`config.mk`:
```
export PLATFORM = asap7
export DESIGN_NAME = uart_tx_rx_buff2
export DESIGN_NICKNAME = d
export VERILOG_FILES = /design/src/rtl/uart_tx_rx_buff2.sv
export SDC_FILE = /design/constraint.sdc
export NUM_CORES = 1
export LEC_CHECK = 0
export ABC_AREA = 1
export BUFFER_PORTS_ARGS = -buffer_cell BUFx2_ASAP7_75t_R
export CORE_MARGIN = 2
export CORE_UTILIZATION = 61
export CORNER = BC
export CTS_BUF_LIST = BUFx4_ASAP7_75t_R
export DETAILED_ROUTE_END_ITERATION = 6
export PLACE_DENSITY = 0.93
export SLEW_MARGIN = 20
export SYNTH_ARGS = -nofsm -noshare
export SYNTH_HDL_FRONTEND = slang
export SYNTH_SLANG_ARGS = --single-unit
```
`constraint.sdc`:
```
# times in ps, capacitances in fF
create_clock -name clk -period 400 [get_ports clk]
set_input_delay 20 -clock clk [delete_from_list [all_inputs] [get_ports clk]]
set_output_delay 20 -clock clk [all_outputs]
set_load 10 [all_outputs]
```
`src/rtl/uart_tx_rx_buff2.sv`:
```
// ============================================================================
// uart_tx_rx_buff2 : 8N1 UART store-and-forward echo, 4-byte buffer, macro FRAMING_CHECK_EN
// Revision 1.0
// ============================================================================
`default_nettype none

module uart_tx_rx_buff2 #(
   parameter int CLK_FREQ  = 12000000,
   parameter int BAUD      = 9600,
   parameter int IDLE_BITS = 20
) (
   input  logic        clk,
   input  logic        nrst,
   input  logic        rx,
   output logic        tx,
   output logic        ready,
   output logic [9:0]  data_store,
   output logic [9:0]  bit_count,
   output logic [3:0]  bit_count2,
   output logic [3:0]  byte_count,
   output logic [3:0]  byte_count2,
   output logic        busy,
   output logic        busy2,
   output logic        idle,
   output logic [4:0]  bit_count3,
   output logic [31:0] data_store2,
   output logic        busy1
);

   localparam int                c_DIV       = CLK_FREQ / (BAUD * 16);
   localparam int                c_PW        = (c_DIV > 1) ? $clog2(c_DIV) : 1;
   localparam logic [c_PW-1:0]   c_DIV_LAST  = c_PW'(c_DIV - 1);
   localparam logic [4:0]        c_IDLE_BITS = 5'(IDLE_BITS);

   typedef enum logic [1:0] {R_IDLE, R_START, R_DATA, R_STOP} rx_state_t;
   typedef enum logic [0:0] {T_IDLE, T_FRAME} tx_state_t;

   logic [c_PW-1:0] prescale_q, prescale_d;
   logic            rx_meta_q, rx_meta_d;
   logic            rx_sync_q, rx_sync_d;
   rx_state_t       rx_state_q, rx_state_d;
   logic            busy_q, busy_d;
   logic [9:0]      bit_count_q, bit_count_d;
   logic [7:0]      rx_data_q, rx_data_d;
   logic [9:0]      data_store_q, data_store_d;
   logic [3:0]      idle_tick_q, idle_tick_d;
   logic [4:0]      bit_count3_q, bit_count3_d;
   tx_state_t       tx_state_q, tx_state_d;
   logic            tx_q, tx_d;
   logic            busy2_q, busy2_d;
   logic [3:0]      bit_count2_q, bit_count2_d;
   logic [3:0]      tx_tick_q, tx_tick_d;
   logic [7:0]      tx_byte_q, tx_byte_d;
   logic            busy1_q, busy1_d;
   logic [3:0]      byte_count_q, byte_count_d;
   logic [3:0]      byte_count2_q, byte_count2_d;
   logic [31:0]     data_store2_q, data_store2_d;
   logic            ready_q, ready_d;

   logic            w_tick;
   logic [9:0]      w_cnt_inc;
   logic            w_rx_done;
   logic            w_frame_ok;
   logic            w_tx_done;
   logic            w_flush_trig;
   logic [7:0]      w_cur_byte;

   always_ff @(posedge clk or posedge nrst) begin
      if (nrst) begin
         prescale_q    <= '0;
         rx_meta_q     <= 1'b1;
         rx_sync_q     <= 1'b1;
         rx_state_q    <= R_IDLE;
         busy_q        <= 1'b0;
         bit_count_q   <= '0;
         rx_data_q     <= '0;
         data_store_q  <= '0;
         idle_tick_q   <= '0;
         bit_count3_q  <= '0;
         tx_state_q    <= T_IDLE;
         tx_q          <= 1'b1;
         busy2_q       <= 1'b0;
         bit_count2_q  <= '0;
         tx_tick_q     <= '0;
         tx_byte_q     <= '0;
         busy1_q       <= 1'b0;
         byte_count_q  <= '0;
         byte_count2_q <= '0;
         data_store2_q <= '0;
         ready_q       <= 1'b0;
      end else begin
         prescale_q    <= prescale_d;
         rx_meta_q     <= rx_meta_d;
         rx_sync_q     <= rx_sync_d;
         rx_state_q    <= rx_state_d;
         busy_q        <= busy_d;
         bit_count_q   <= bit_count_d;
         rx_data_q     <= rx_data_d;
         data_store_q  <= data_store_d;
         idle_tick_q   <= idle_tick_d;
         bit_count3_q  <= bit_count3_d;
         tx_state_q    <= tx_state_d;
         tx_q          <= tx_d;
         busy2_q       <= busy2_d;
         bit_count2_q  <= bit_count2_d;
         tx_tick_q     <= tx_tick_d;
         tx_byte_q     <= tx_byte_d;
         busy1_q       <= busy1_d;
         byte_count_q  <= byte_count_d;
         byte_count2_q <= byte_count2_d;
         data_store2_q <= data_store2_d;
         ready_q       <= ready_d;
      end
   end

   assign w_tick = (prescale_q == c_DIV_LAST);

   always_comb begin
      prescale_d = w_tick ? '0 : prescale_q + c_PW'(1);
      rx_meta_d  = rx;
      rx_sync_d  = rx_meta_q;
   end

   // Receiver: start sampled at tick 8, data every 16 ticks after, stop at 152.
   assign w_cnt_inc = bit_count_q + 10'd1;

   always_comb begin
      rx_state_d   = rx_state_q;
      busy_d       = busy_q;
      bit_count_d  = bit_count_q;
      rx_data_d    = rx_data_q;
      data_store_d = data_store_q;
      w_rx_done    = 1'b0;
      case (rx_state_q)
         R_IDLE: begin
            if (w_tick && !rx_sync_q) begin
               rx_state_d  = R_START;
               busy_d      = 1'b1;
               bit_count_d = '0;
            end
         end
         R_START: begin
            if (w_tick) begin
               bit_count_d = w_cnt_inc;
               if (w_cnt_inc == 10'd8) begin
                  if (rx_sync_q) begin
                     rx_state_d = R_IDLE;
                     busy_d     = 1'b0;
                  end else begin
                     rx_state_d = R_DATA;
                  end
               end
            end
         end
         R_DATA: begin
            if (w_tick) begin
               bit_count_d = w_cnt_inc;
               if (w_cnt_inc[3:0] == 4'd8) begin
                  rx_data_d = {rx_sync_q, rx_data_q[7:1]};
                  if (w_cnt_inc == 10'd136) begin
                     rx_state_d = R_STOP;
                  end
               end
            end
         end
         R_STOP: begin
            if (w_tick) begin
               bit_count_d = w_cnt_inc;
               if (w_cnt_inc == 10'd152) begin
                  data_store_d = {rx_sync_q, rx_data_q, 1'b0};
                  rx_state_d   = R_IDLE;
                  busy_d       = 1'b0;
                  w_rx_done    = 1'b1;
               end
            end
         end
         default: begin
            rx_state_d = R_IDLE;
            busy_d     = 1'b0;
         end
      endcase
   end

`ifdef FRAMING_CHECK_EN
   assign w_frame_ok = rx_sync_q;
`else
   assign w_frame_ok = 1'b1;
`endif

   always_comb begin
      idle_tick_d  = idle_tick_q;
      bit_count3_d = bit_count3_q;
      if (busy_q || !rx_sync_q) begin
         idle_tick_d  = '0;
         bit_count3_d = '0;
      end else if (w_tick) begin
         idle_tick_d = idle_tick_q + 4'd1;
         if (idle_tick_q == 4'd15 && bit_count3_q != 5'd31) begin
            bit_count3_d = bit_count3_q + 5'd1;
         end
      end
   end

   assign w_cur_byte = data_store2_q[{byte_count2_q[1:0], 3'b000} +: 8];

   // Frames launch on a tick so every bit spans exactly 16 ticks.
   always_comb begin
      tx_state_d   = tx_state_q;
      tx_d         = tx_q;
      busy2_d      = busy2_q;
      bit_count2_d = bit_count2_q;
      tx_tick_d    = tx_tick_q;
      tx_byte_d    = tx_byte_q;
      w_tx_done    = 1'b0;
      case (tx_state_q)
         T_IDLE: begin
            tx_d    = 1'b1;
            busy2_d = 1'b0;
            if (busy1_q && (byte_count2_q < byte_count_q) && w_tick) begin
               tx_state_d   = T_FRAME;
               tx_d         = 1'b0;
               busy2_d      = 1'b1;
               bit_count2_d = '0;
               tx_tick_d    = '0;
               tx_byte_d    = w_cur_byte;
            end
         end
         T_FRAME: begin
            if (w_tick) begin
               tx_tick_d = tx_tick_q + 4'd1;
               if (tx_tick_q == 4'd15) begin
                  if (bit_count2_q == 4'd9) begin
                     tx_state_d   = T_IDLE;
                     tx_d         = 1'b1;
                     busy2_d      = 1'b0;
                     bit_count2_d = '0;
                     w_tx_done    = 1'b1;
                  end else begin
                     bit_count2_d = bit_count2_q + 4'd1;
                     tx_d         = (bit_count2_q == 4'd8) ? 1'b1 : tx_byte_q[bit_count2_q[2:0]];
                  end
               end
            end
         end
         default: begin
            tx_state_d = T_IDLE;
            tx_d       = 1'b1;
            busy2_d    = 1'b0;
         end
      endcase
   end

   // A flush trigger takes priority over a byte completing on the same clock.
   assign w_flush_trig = !busy1_q && ((byte_count_q == 4'd4) || (idle && byte_count_q != 4'd0));

   always_comb begin
      busy1_d       = busy1_q;
      byte_count_d  = byte_count_q;
      byte_count2_d = byte_count2_q;
      data_store2_d = data_store2_q;
      ready_d       = 1'b0;
      if (busy1_q) begin
         if (w_tx_done) begin
            byte_count2_d = byte_count2_q + 4'd1;
         end
         if (tx_state_q == T_IDLE && byte_count2_q == byte_count_q) begin
            busy1_d       = 1'b0;
            byte_count_d  = '0;
            byte_count2_d = '0;
            data_store2_d = '0;
         end
      end else if (w_flush_trig) begin
         busy1_d       = 1'b1;
         byte_count2_d = '0;
      end else if (w_rx_done && w_frame_ok && byte_count_q < 4'd4) begin
         data_store2_d[{byte_count_q[1:0], 3'b000} +: 8] = rx_data_q;
         byte_count_d = byte_count_q + 4'd1;
         ready_d      = 1'b1;
      end
   end

   assign tx          = tx_q;
   assign ready       = ready_q;
   assign data_store  = data_store_q;
   assign bit_count   = bit_count_q;
   assign bit_count2  = bit_count2_q;
   assign byte_count  = byte_count_q;
   assign byte_count2 = byte_count2_q;
   assign busy        = busy_q;
   assign busy2       = busy2_q;
   assign idle        = (bit_count3_q >= c_IDLE_BITS);
   assign bit_count3  = bit_count3_q;
   assign data_store2 = data_store2_q;
   assign busy1       = busy1_q;

endmodule

`default_nettype wire

```
==> results of run 1 <==
[cells in the final DEF (no fill, tap or decap), types with 2 or more instances in the layout]
| cell type | netlist | layout |
|---|---|---|
| OA21x2 | 31 | 31 |
| AO21x1 | 49 | 49 |
| AO32x1 | 8 | 8 |
| NOR2x1 | 84 | 84 |
| XNOR2x2 | 2 | 2 |
| XOR2x2 | 14 | 14 |
| INVx3 | 1 | 3 |
| BUFx2 | 13 | 81 |
| DFFASRHQNx1 | 109 | 109 |
| NAND2x2 | 32 | 32 |
| NAND3x1 | 37 | 37 |
| AND3x1 | 21 | 21 |
| AND4x1 | 5 | 5 |
| NOR2x2 | 10 | 10 |
| OAI21x1 | 49 | 49 |
| INVx1 | 121 | 120 |
| BUFx4 | 0 | 10 |
| OA211x2 | 2 | 2 |
| NAND2x1 | 33 | 33 |
| AND2x2 | 25 | 25 |
| TIEHIx1 | 1 | 109 |
| AO221x1 | 8 | 8 |
| INVx2 | 9 | 12 |
| AOI22x1 | 2 | 2 |
| BUFx3 | 2 | 5 |
| AOI21x1 | 10 | 10 |
[state kept, by name (all words and copies together), names as in the netlist, 2 cells and up]
signal	cells
bit_count	10
rx_state_q	2
byte_count2	4
tx_tick_q	4
prescale_q	7
rx_data_q	8
bit_count3	5
data_store	9
byte_count	4
tx_byte_q	8
data_store2	32
bit_count2	4
idle_tick_q	4
[cells in the mapped netlist, types with 5 or more instances]
master / n / area, um^2
INVx1: 121 / 5.29
DFFASRHQNx1: 109 / 41.3
NOR2x1: 84 / 7.35
AO21x1: 49 / 4.29
OAI21x1: 49 / 5.72
NAND3x1: 37 / 5.93
NAND2x1: 33 / 2.89
NAND2x2: 32 / 4.67
OA21x2: 31 / 3.16
AND2x2: 25 / 2.19
AND3x1: 21 / 1.84
XOR2x2: 14 / 2.25
BUFx2: 13 / 0.948
AOI21x1: 10 / 1.17
NOR2x2: 10 / 1.46
BUFx6f: 9 / 1.31
INVx2: 9 / 0.525
AO221x1: 8 / 1.17
AO32x1: 8 / 0.933
AND4x1: 5 / 0.510
[metrics by stage]
stage / instance area (um^2) / util (%)
after floorplan: 102 / -
after global placement: 109 / 69.5
after detailed placement: 109 / 69.5
after CTS: 111 / 70.8
after global routing: 111 / 70.8
final: 111 / 70.8
[worst max path at each step]
stage | startpoint | end | slack (ps) | cells after the start
floorplan | nrst | rx_meta_q | 93 | 1
global placement | bit_count[0] | data_store2[25] | 86 | 11
detailed placement | bit_count[0] | byte_count[1] | 78 | 11
CTS | bit_count[0] | byte_count[1] | 75 | 11
global route | bit_count[0] | byte_count[1] | 59 | 11
finish | bit_count[0] | byte_count[1] | 70 | 11
[critical path, stage by stage, from the launching register on]
cell	delay (ps)
DFFASRHQNx1	57
NOR2x2	23
NAND3x1	22
NOR2x2	15
XOR2x2	30
NOR2x2	10
NAND3x2	35
NOR2x2	17
OAI21x1	11
BUFx3	46
NOR2x1	21
AOI21x1	13
[layer usage]
| metal | wire length (um) | track usage [%] | up-vias |
|---|---|---|---|
| M1 | - | - | 2467 |
| M2 | 605 | 18.1 | 3657 |
| M3 | 967 | 17.4 | 448 |
| M4 | 242 | 2.52 | 56 |
| M5 | 53 | 2.34 | 0 |
| M6 | 0 | 0 | 0 |
| M7 | 0 | 0 | - |
[cell families (layout without fill, tap and decap cells)]
logic type	count (synthesis)	in the layout	share of synthesized area, %
xor gates and xnor gates	16	16	2.63
DFF	109	109	42.4
other	2	110	0.0898
adders and majority gates	1	1	0.135
AOI/OAI and AO/OA	161	161	17.7
and+or+nand+nor	253	253	28.5
buffers and inverters	155	234	8.55
[power by group]
group          internal, mW  switching (mW)
Clock                0.0686           0.140
Sequential            0.230         0.00258
Combinational       0.00859          0.0287
Total                 0.307           0.171
[final cells by class]
type                       instances  area [um^2]  share of cell area, %
clock inverter                     6        0.671                  0.606
clock buffer                      10         1.02                  0.923
inverter                         131         5.90                   5.34
sequential                       109         41.3                   37.4
tap                               92         2.68                   2.43
timing repair buffer              87         6.49                   5.87
tie                              110         4.81                   4.35
multi-input combinational        431         47.7                   43.1
==> flow_summary.yaml, run 1 <==
critical_path:
  critPathArrivalTime_ps: 367
  crit_path_end_kind: "flip-flop"
  crit_fanout: 33
  crit_required_ps: 437
  r2r_start: "bit_count[0]"
  regToRegEndpoint: "byte_count[1]"
  criticalPathCategory: "flip-flop to flip-flop"
  r2r_slack_ps: 70
  worstSetupStartpointType: "flip-flop"
  worstRegToRegCells: 11
cts:
  ctsHoldBuffers: 5
  cts-root-buf: "BUFx4"
  clock-sinks: 109
  ctsResizeCount: 0
  cts_inserted_buffers: 9
  post-cts-setup-buffers: 0
  path_clk_slew_ps: 23
  cts_max_level: 3
  cts_tree: "done"
  clk_latency_ps: 51
  clockBufferDepth: 2
place:
  dp_worst_setup_slack_ps: 78.1
  dp_hpwl_um: 1460
  portBuffers: 76
  finalWeightedCongestion: 0.586
  dp_cells: 955
pwr:
  power_density_nw_per_um2: 4320
  power.leakage_nw: 56.8
  power_uw: 478
  ir_worst_vdd_mv: 1.95
die:
  die_h_um: 16.6
  die-area_um2: 277
  io_pins: 78
  rows: 46
  initial_core_util_pct: 62.3
  die_w_um: 16.6
  coreArea_um2: 156
timing:
  skew_ps: 4.21
  worst_pin_slew_ps: 131
  setup_tns_ps: 0
  fmax_ghz: 3.03
  rsz0062_at_grt: "false"
  holdWs_ps: 3.79
  hold_viol_final: 0
  setup_ws_ps: 70.0
  setup_viol: 0
  maxSlewHeadroom_pct: 59.0
  timing.final.crit_share_pct: 82.5
  period_needed_ps: 330
  maxSlewViolCount: 0
drt:
  viasPerCell: 6.79
  drt-initial-drc-count: 212
  postRouteAntennaNets: 0
  finalWirelength_um: 1870
  dr_total_vias: 6628
  wl_per_cell_um: 1.91
  firstDrtPassIters: 4
  drc: 0
global_route:
  grt_pass1_vias: 6179
  overflow: 0
  grt_max_degree: 37
  grt_use_total_pct: 8.31
  grt_pass1_wl_um: 3050
synthesis:
  netlist_area_um2: 97.4
  ys_warn_count: 1
  synth_cell_types: 36
  yosysSeqAreaShare_pct: 42.4
  ys_seq_elements: 109
  ys.flop_type: "DFFASRHQNx1"
  async_flop_share_pct: 100
  synthCells: 697
  syn_avg_cell_area_um2: 0.140
min_path:
  hp-class: "input pin to asynchronous set/reset pin"
finish:
  drive_gt1_share_pct: 26.5
  area_delta_synth_final_pct: 13.5
  instances_no_fill: 976
  antenna_cells: 0
  final_nets: 882
  fill_cells: 752
outcome:
  status: "completed"
job:
  maxCapViolations: 0
No activity file was read; power rests on OpenSTA's default activity.
==> inputs of run 2 (changes only) <==
Settings changed: ABC_AREA 1 to 0, CORE_UTILIZATION 61 to 55, PLACE_DENSITY 0.93 to 0.89.
Clock period 400 ps to 280 ps, I/O delays scaled along.
==> flow_summary.yaml, run 2 <==
timing:
  skew_ps: 5.28
  period_needed_ps: 254
  hold_viol_final: 0
  setup_tns_ps: 0
  timing.final.crit_share_pct: 90.7
  rsz0062_at_grt: "false"
  worst_pin_slew_ps: 109
  setup_viol: 0
  maxSlewHeadroom_pct: 65.9
  maxSlewViolCount: 0
  fmax_ghz: 3.94
pwr:
  power.leakage_nw: 55.6
  power_density_nw_per_um2: 6530
  comb_power_share_pct: 4.9
  internal-power_uw: 429
  switching_power_uw: 255
  switching_share_pct: 37.2
  p_seq_share_pct: 47.3
  ir_worst_vdd_mv: 3.04
  pwr-share-clk_pct: 47.8
place:
  portBuffers: 76
  place_area_um2: 102
  dp_hpwl_um: 1450
  finalWeightedCongestion: 0.592
finish:
  fin_area_um2: 105
  fill_cells: 820
  multi_input_area_um2: 40.6
  largest_reg_flops: 32
  final_nets: 838
  drive_gt1_share_pct: 29.3
  regArea_um2: 41.3
  antenna_cells: 0
  mostFrequentLayoutCells: "DFFASRHQNx1 (109), TIEHIx1 (109), INVx1 (100)"
  area_delta_synth_final_pct: 16.6
min_path:
  hp-class: "input pin to asynchronous set/reset pin"
critical_path:
  criticalPathCategory: "flip-flop to flip-flop"
  crit_fanout: 18
  crit_path_end_kind: "flip-flop"
  worstSetupStartpointType: "flip-flop"
  critPathArrivalTime_ps: 294
  crit_required_ps: 320
die:
  die_h_um: 16.8
  rows: 46
  coreArea_um2: 158
  initial_core_util_pct: 57.0
  io_pins: 78
  die_w_um: 16.8
  die-area_um2: 281
synthesis:
  syn_avg_cell_area_um2: 0.140
  netlist_area_um2: 89.8
  synthTopCellsByArea: "DFFASRHQNx1 (46%), NAND2x1 (5.8%), INVx1 (4.9%)"
  async_flop_share_pct: 100
  ys_seq_elements: 109
  ys_warn_count: 1
  yosys.cell_count.top_type: "DFFASRHQNx1"
  synthCells: 640
  synth_commonest_cells: "DFFASRHQNx1 (109), INVx1 (101), NAND2x1 (60)"
  yosys.area.top_type: "DFFASRHQNx1"
  yosysTopAreaCellShare_pct: 46.0
  yosysSeqAreaShare_pct: 46.0
  ys.flop_type: "DFFASRHQNx1"
  synth_cell_types: 46
outcome:
  status: "completed"
cts:
  cts_max_level: 3
  cts_tree: "done"
  clk_latency_ps: 53
  clockBufferDepth: 2
  path_clk_slew_ps: 27
  post-cts-setup-buffers: 0
  clock-sinks: 109
  cts_inserted_buffers: 9
  cts-root-buf: "BUFx4"
global_route:
  overflow: 0
  grt_pass1_wl_um: 3040
  grt_use_total_pct: 8.18
  grt_max_degree: 37
  grt_pass1_vias: 5913
drt:
  viasPerCell: 7.22
  postRouteAntennaNets: 0
  drt-initial-drc-count: 196
  dr_total_vias: 6732
  firstDrtPassIters: 4
  drc: 0
  wl_per_cell_um: 2.03
  finalWirelength_um: 1900
job:
  maxCapViolations: 0
[run 2: changes by cell type in the layout (fill, tap and decap cells not counted), sizes merged, moves of 13 or more]
cell	change
NOR2	-74
NAND3	-37
OAI21	-32
INV	-28
OR4	+26
BUF	+21
AO32	+17
OR3	+17
OA211	+13
XOR2	-13
[run 2: per-layer routing]
layer	global-route usage, %	vias up	share of wire [%]	wire [um]
M2	18.4	3666	33	618
M4	2.36	76	13	240
M5	2.22	0	3.0	57
M1	-	2472	-	-
M6	0	0	0	0
M7	0	-	0	0
M3	16.8	518	52	979
[run 2: cells by family after synthesis]
| kind of cell | Yosys count | synth area share (%) |
|---|---|---|
| buffers and inverters | 137 | 8.59 |
| DFF | 109 | 46.0 |
| other | 2 | 0.0975 |
| and+or+nand+nor | 211 | 22.3 |
| xor gates and xnor gates | 13 | 2.36 |
| AOI/OAI and AO/OA | 168 | 20.6 |
[run 2: stage by stage]
stage	hold slack [ps]	setup WS [ps]	total power, mW	utilization (%)	cells
5_1_grt	3.73	22.2	0.705	66.4	932
6_report	2.27	26.1	0.684	66.4	932
3_3_place_gp	15.1	35.1	0.365	64.7	910
2_1_floorplan	4.03	27.7	0.360	-	748
4_1_cts	3.87	28.5	0.684	66.4	932
3_5_place_dp	15.2	33.8	0.365	64.7	910
[run 2: path summary, 6_finish.rpt]
path	from	endpoint	slack, ps	cells after the start
worst max register to register	bit_count[2]	data_store[4]	26	7
worst max-delay path	bit_count[2]	data_store[4]	26	7
max in group asynchronous	nrst	prescale_q[6]	197	5
min in group clk	rx	rx_meta_q	6	5
worst min-delay path	nrst	bit_count3[4]	2	4
worst min register to register	rx_meta_q	rx_sync_q	32	1
[run 2: final cells by class]
class	instances	area share, %
sequential	109	39.5
multi-input combinational	392	38.8
timing repair buffer	109	7.96
tie	110	4.59
inverter	104	4.40
tap	92	2.56
clock inverter	7	1.32
clock buffer	9	0.877
[run 2: power groups by stage]
stage          sequential (mW)  combinational [mW]  clock (mW)
3_3_place_gp             0.334              0.0306           0
3_5_place_dp             0.334              0.0308           0
6_report                 0.323              0.0335       0.327
2_1_floorplan            0.334              0.0261           0
5_1_grt                  0.323              0.0361       0.346
4_1_cts                  0.323              0.0326       0.328
[run 2: timing repair]
action	in CTS	in global routing
endpoints found under the hold margin	28	0
gates resized for setup	0	0
hold buffers	6	0
[run 2: worst max-delay path, cell delays in order (launching register included)]
cell and delay [ps]:
DFFASRHQNx1 46, OR4x2 44, OR5x1 40, OA21x2 22, OR4x1 25, BUFx3 24
NAND2x1 14, OA21x2 17
==> inputs of run 3 (changes only) <==
Settings changed: CORE_MARGIN 2 to not set, PLACE_DENSITY 0.89 to not set, PLACE_DENSITY_LB_ADDON set to 0.15.
==> flow_summary.yaml, run 3 (synthesized netlist as in run 2, its figures left out) <==
outcome:
  status: "completed"
critical_path:
  critPathArrivalTime_ps: 300
  crit_required_ps: 320
  crit_path_end_kind: "flip-flop"
  crit_fanout: 18
  r2r_slack_ps: 19
  path_cells: "OR4x2 > OR5x1 > OA21x2 > OR4x1 > BUFx3 > NAND2x1 > OA21x2"
  crit_slowest_cell: "DFFASRHQNx1"
  r2r_start: "bit_count[2]"
  critical-path-top-delay-family: "simple AND/OR/NAND/NOR gates"
  cp-startpoint: "bit_count[2]"
  crit_top_cell: "OA21x2"
  criticalPathCategory: "flip-flop to flip-flop"
  max_stage_delay_ps: 47
  regToRegEndpoint: "data_store[1]"
  worstSetupStartpointType: "flip-flop"
  worst-path-stages: 7
  worstRegToRegCells: 7
  endpoint: "data_store[1]"
  crit_buf_inv: 1
global_route:
  grt_pass1_vias: 6174
  grt_pass1_wl_um: 2970
  grt_use_total_pct: 10.6
  grt_max_degree: 38
  overflow: 0
pwr:
  pwr-share-clk_pct: 47.0
  comb_power_share_pct: 5.0
  p_seq_share_pct: 47.9
  power_density_nw_per_um2: 6430
  power.leakage_nw: 55.6
  internal-power_uw: 426
  switching_power_uw: 248
  ir_worst_vdd_mv: 2.81
  switching_share_pct: 36.8
die:
  die-area_um2: 218
  die_h_um: 14.8
  io_pins: 78
  coreArea_um2: 162
  die_w_um: 14.8
  initial_core_util_pct: 55.5
  rows: 47
cts:
  clk_latency_ps: 53
  cts_tree: "done"
  clock-sinks: 109
  clockBufferDepth: 2
  ctsResizeCount: 0
  cts-root-buf: "BUFx4"
  cts_max_level: 3
  cts_inserted_buffers: 9
  path_clk_slew_ps: 25
drt:
  drc: 0
  finalWirelength_um: 1860
  drt-initial-drc-count: 146
  dr_total_vias: 6774
  firstDrtPassIters: 4
  dr_wl_m4_um: 174
  wl_m3_um: 969
  wl_m2_um: 663
  postRouteAntennaNets: 0
  wl_per_cell_um: 1.99
  viasPerCell: 7.24
timing:
  maxSlewHeadroom_pct: 69.6
  rsz0062_at_grt: "false"
  maxSlewViolCount: 0
  hold_viol_final: 0
  setup_tns_ps: 0
  skew_ps: 4.99
  period_needed_ps: 261
  setup_viol: 0
  worst_pin_slew_ps: 97.3
  fmax_ghz: 3.84
  timing.final.crit_share_pct: 93.1
  setup_ws_ps: 19.4
finish:
  fill_cells: 867
  multi_input_area_um2: 40.6
  final_core_util_pct: 64.8
  drive_gt1_share_pct: 29.4
  largest_reg_flops: 32
  antenna_cells: 0
  instances_no_fill: 935
  area_delta_synth_final_pct: 16.8
  regArea_um2: 41.3
  mostFrequentLayoutCells: "DFFASRHQNx1 (109), TIEHIx1 (109), INVx1 (100)"
  final_nets: 839
place:
  dp_worst_setup_slack_ps: 26.4
  finalWeightedCongestion: 0.578
  portBuffers: 76
  dp_hpwl_um: 1400
  dp_cells: 910
job:
  maxCapViolations: 0
min_path:
  hp-class: "input pin to flip-flop"
-- run 3: changes by cell type in the layout (fill, tap and decap cells not counted), sizes merged --
cell	previous run	this run
BUF	118	119
-- run 3: worst register-to-register path: cells and delay by family, from the launching register on --
kind            cells  stage delay [ps]
buf+inv             1               27
compound gates      2               40
simple gates        4              136
flops               1               47
-- run 3: cell type report --
type                            count  share of cell area, %
Tap cell                           94                   2.61
Tie cell                          110                   4.59
Timing Repair Buffer              110                   8.05
Clock inverter                      7                   1.28
Clock buffer                        9                  0.876
Inverter                          104                   4.40
Multi-Input combinational cell    392                   38.8
Sequential cell                   109                   39.4
-- run 3: per-stage QoR --
step	total power, mW	cell area (um^2)	hold WS, ps
floorplan	0.360	94.5	4.03
global placement	0.365	102	15.1
detailed placement	0.365	102	15.2
CTS	0.676	105	4.64
global route	0.698	105	2.74
finish	0.674	105	5.42
-- run 3: timing repair --
action	CTS	global route
setup buffers	0	0
hold buffers	9	0
endpoints found under the hold margin	23	0
-- run 3: power by group through the flow --
stage | sequential (mW) | clock (mW) | combinational (mW)
2_1_floorplan | 0.334 | 0 | 0.0261
3_3_place_gp | 0.334 | 0 | 0.0304
3_5_place_dp | 0.334 | 0 | 0.0305
4_1_cts | 0.323 | 0.320 | 0.0332
5_1_grt | 0.323 | 0.339 | 0.0366
6_report | 0.323 | 0.317 | 0.0339
-- run 3: per-layer routing --
layer	share of wire, %	track usage [%]	vias to the layer above
M1	-	-	2474
M2	36	24.9	3778
M3	52	22.0	450
M4	9.3	2.09	72
M5	3.0	3.00	0
M6	0	0	0
M7	0	0	-
-- run 3: worst min path at each step --
stage | startpoint | to | slack (ps) | cells past startpoint
after floorplan | rx | rx_meta_q | 4 | 0
after global placement | rx | rx_meta_q | 15 | 1
after detailed placement | rx | rx_meta_q | 15 | 1
after CTS | rx | rx_meta_q | 5 | 5
after global routing | rx | rx_meta_q | 3 | 5
final | rx | rx_meta_q | 5 | 5
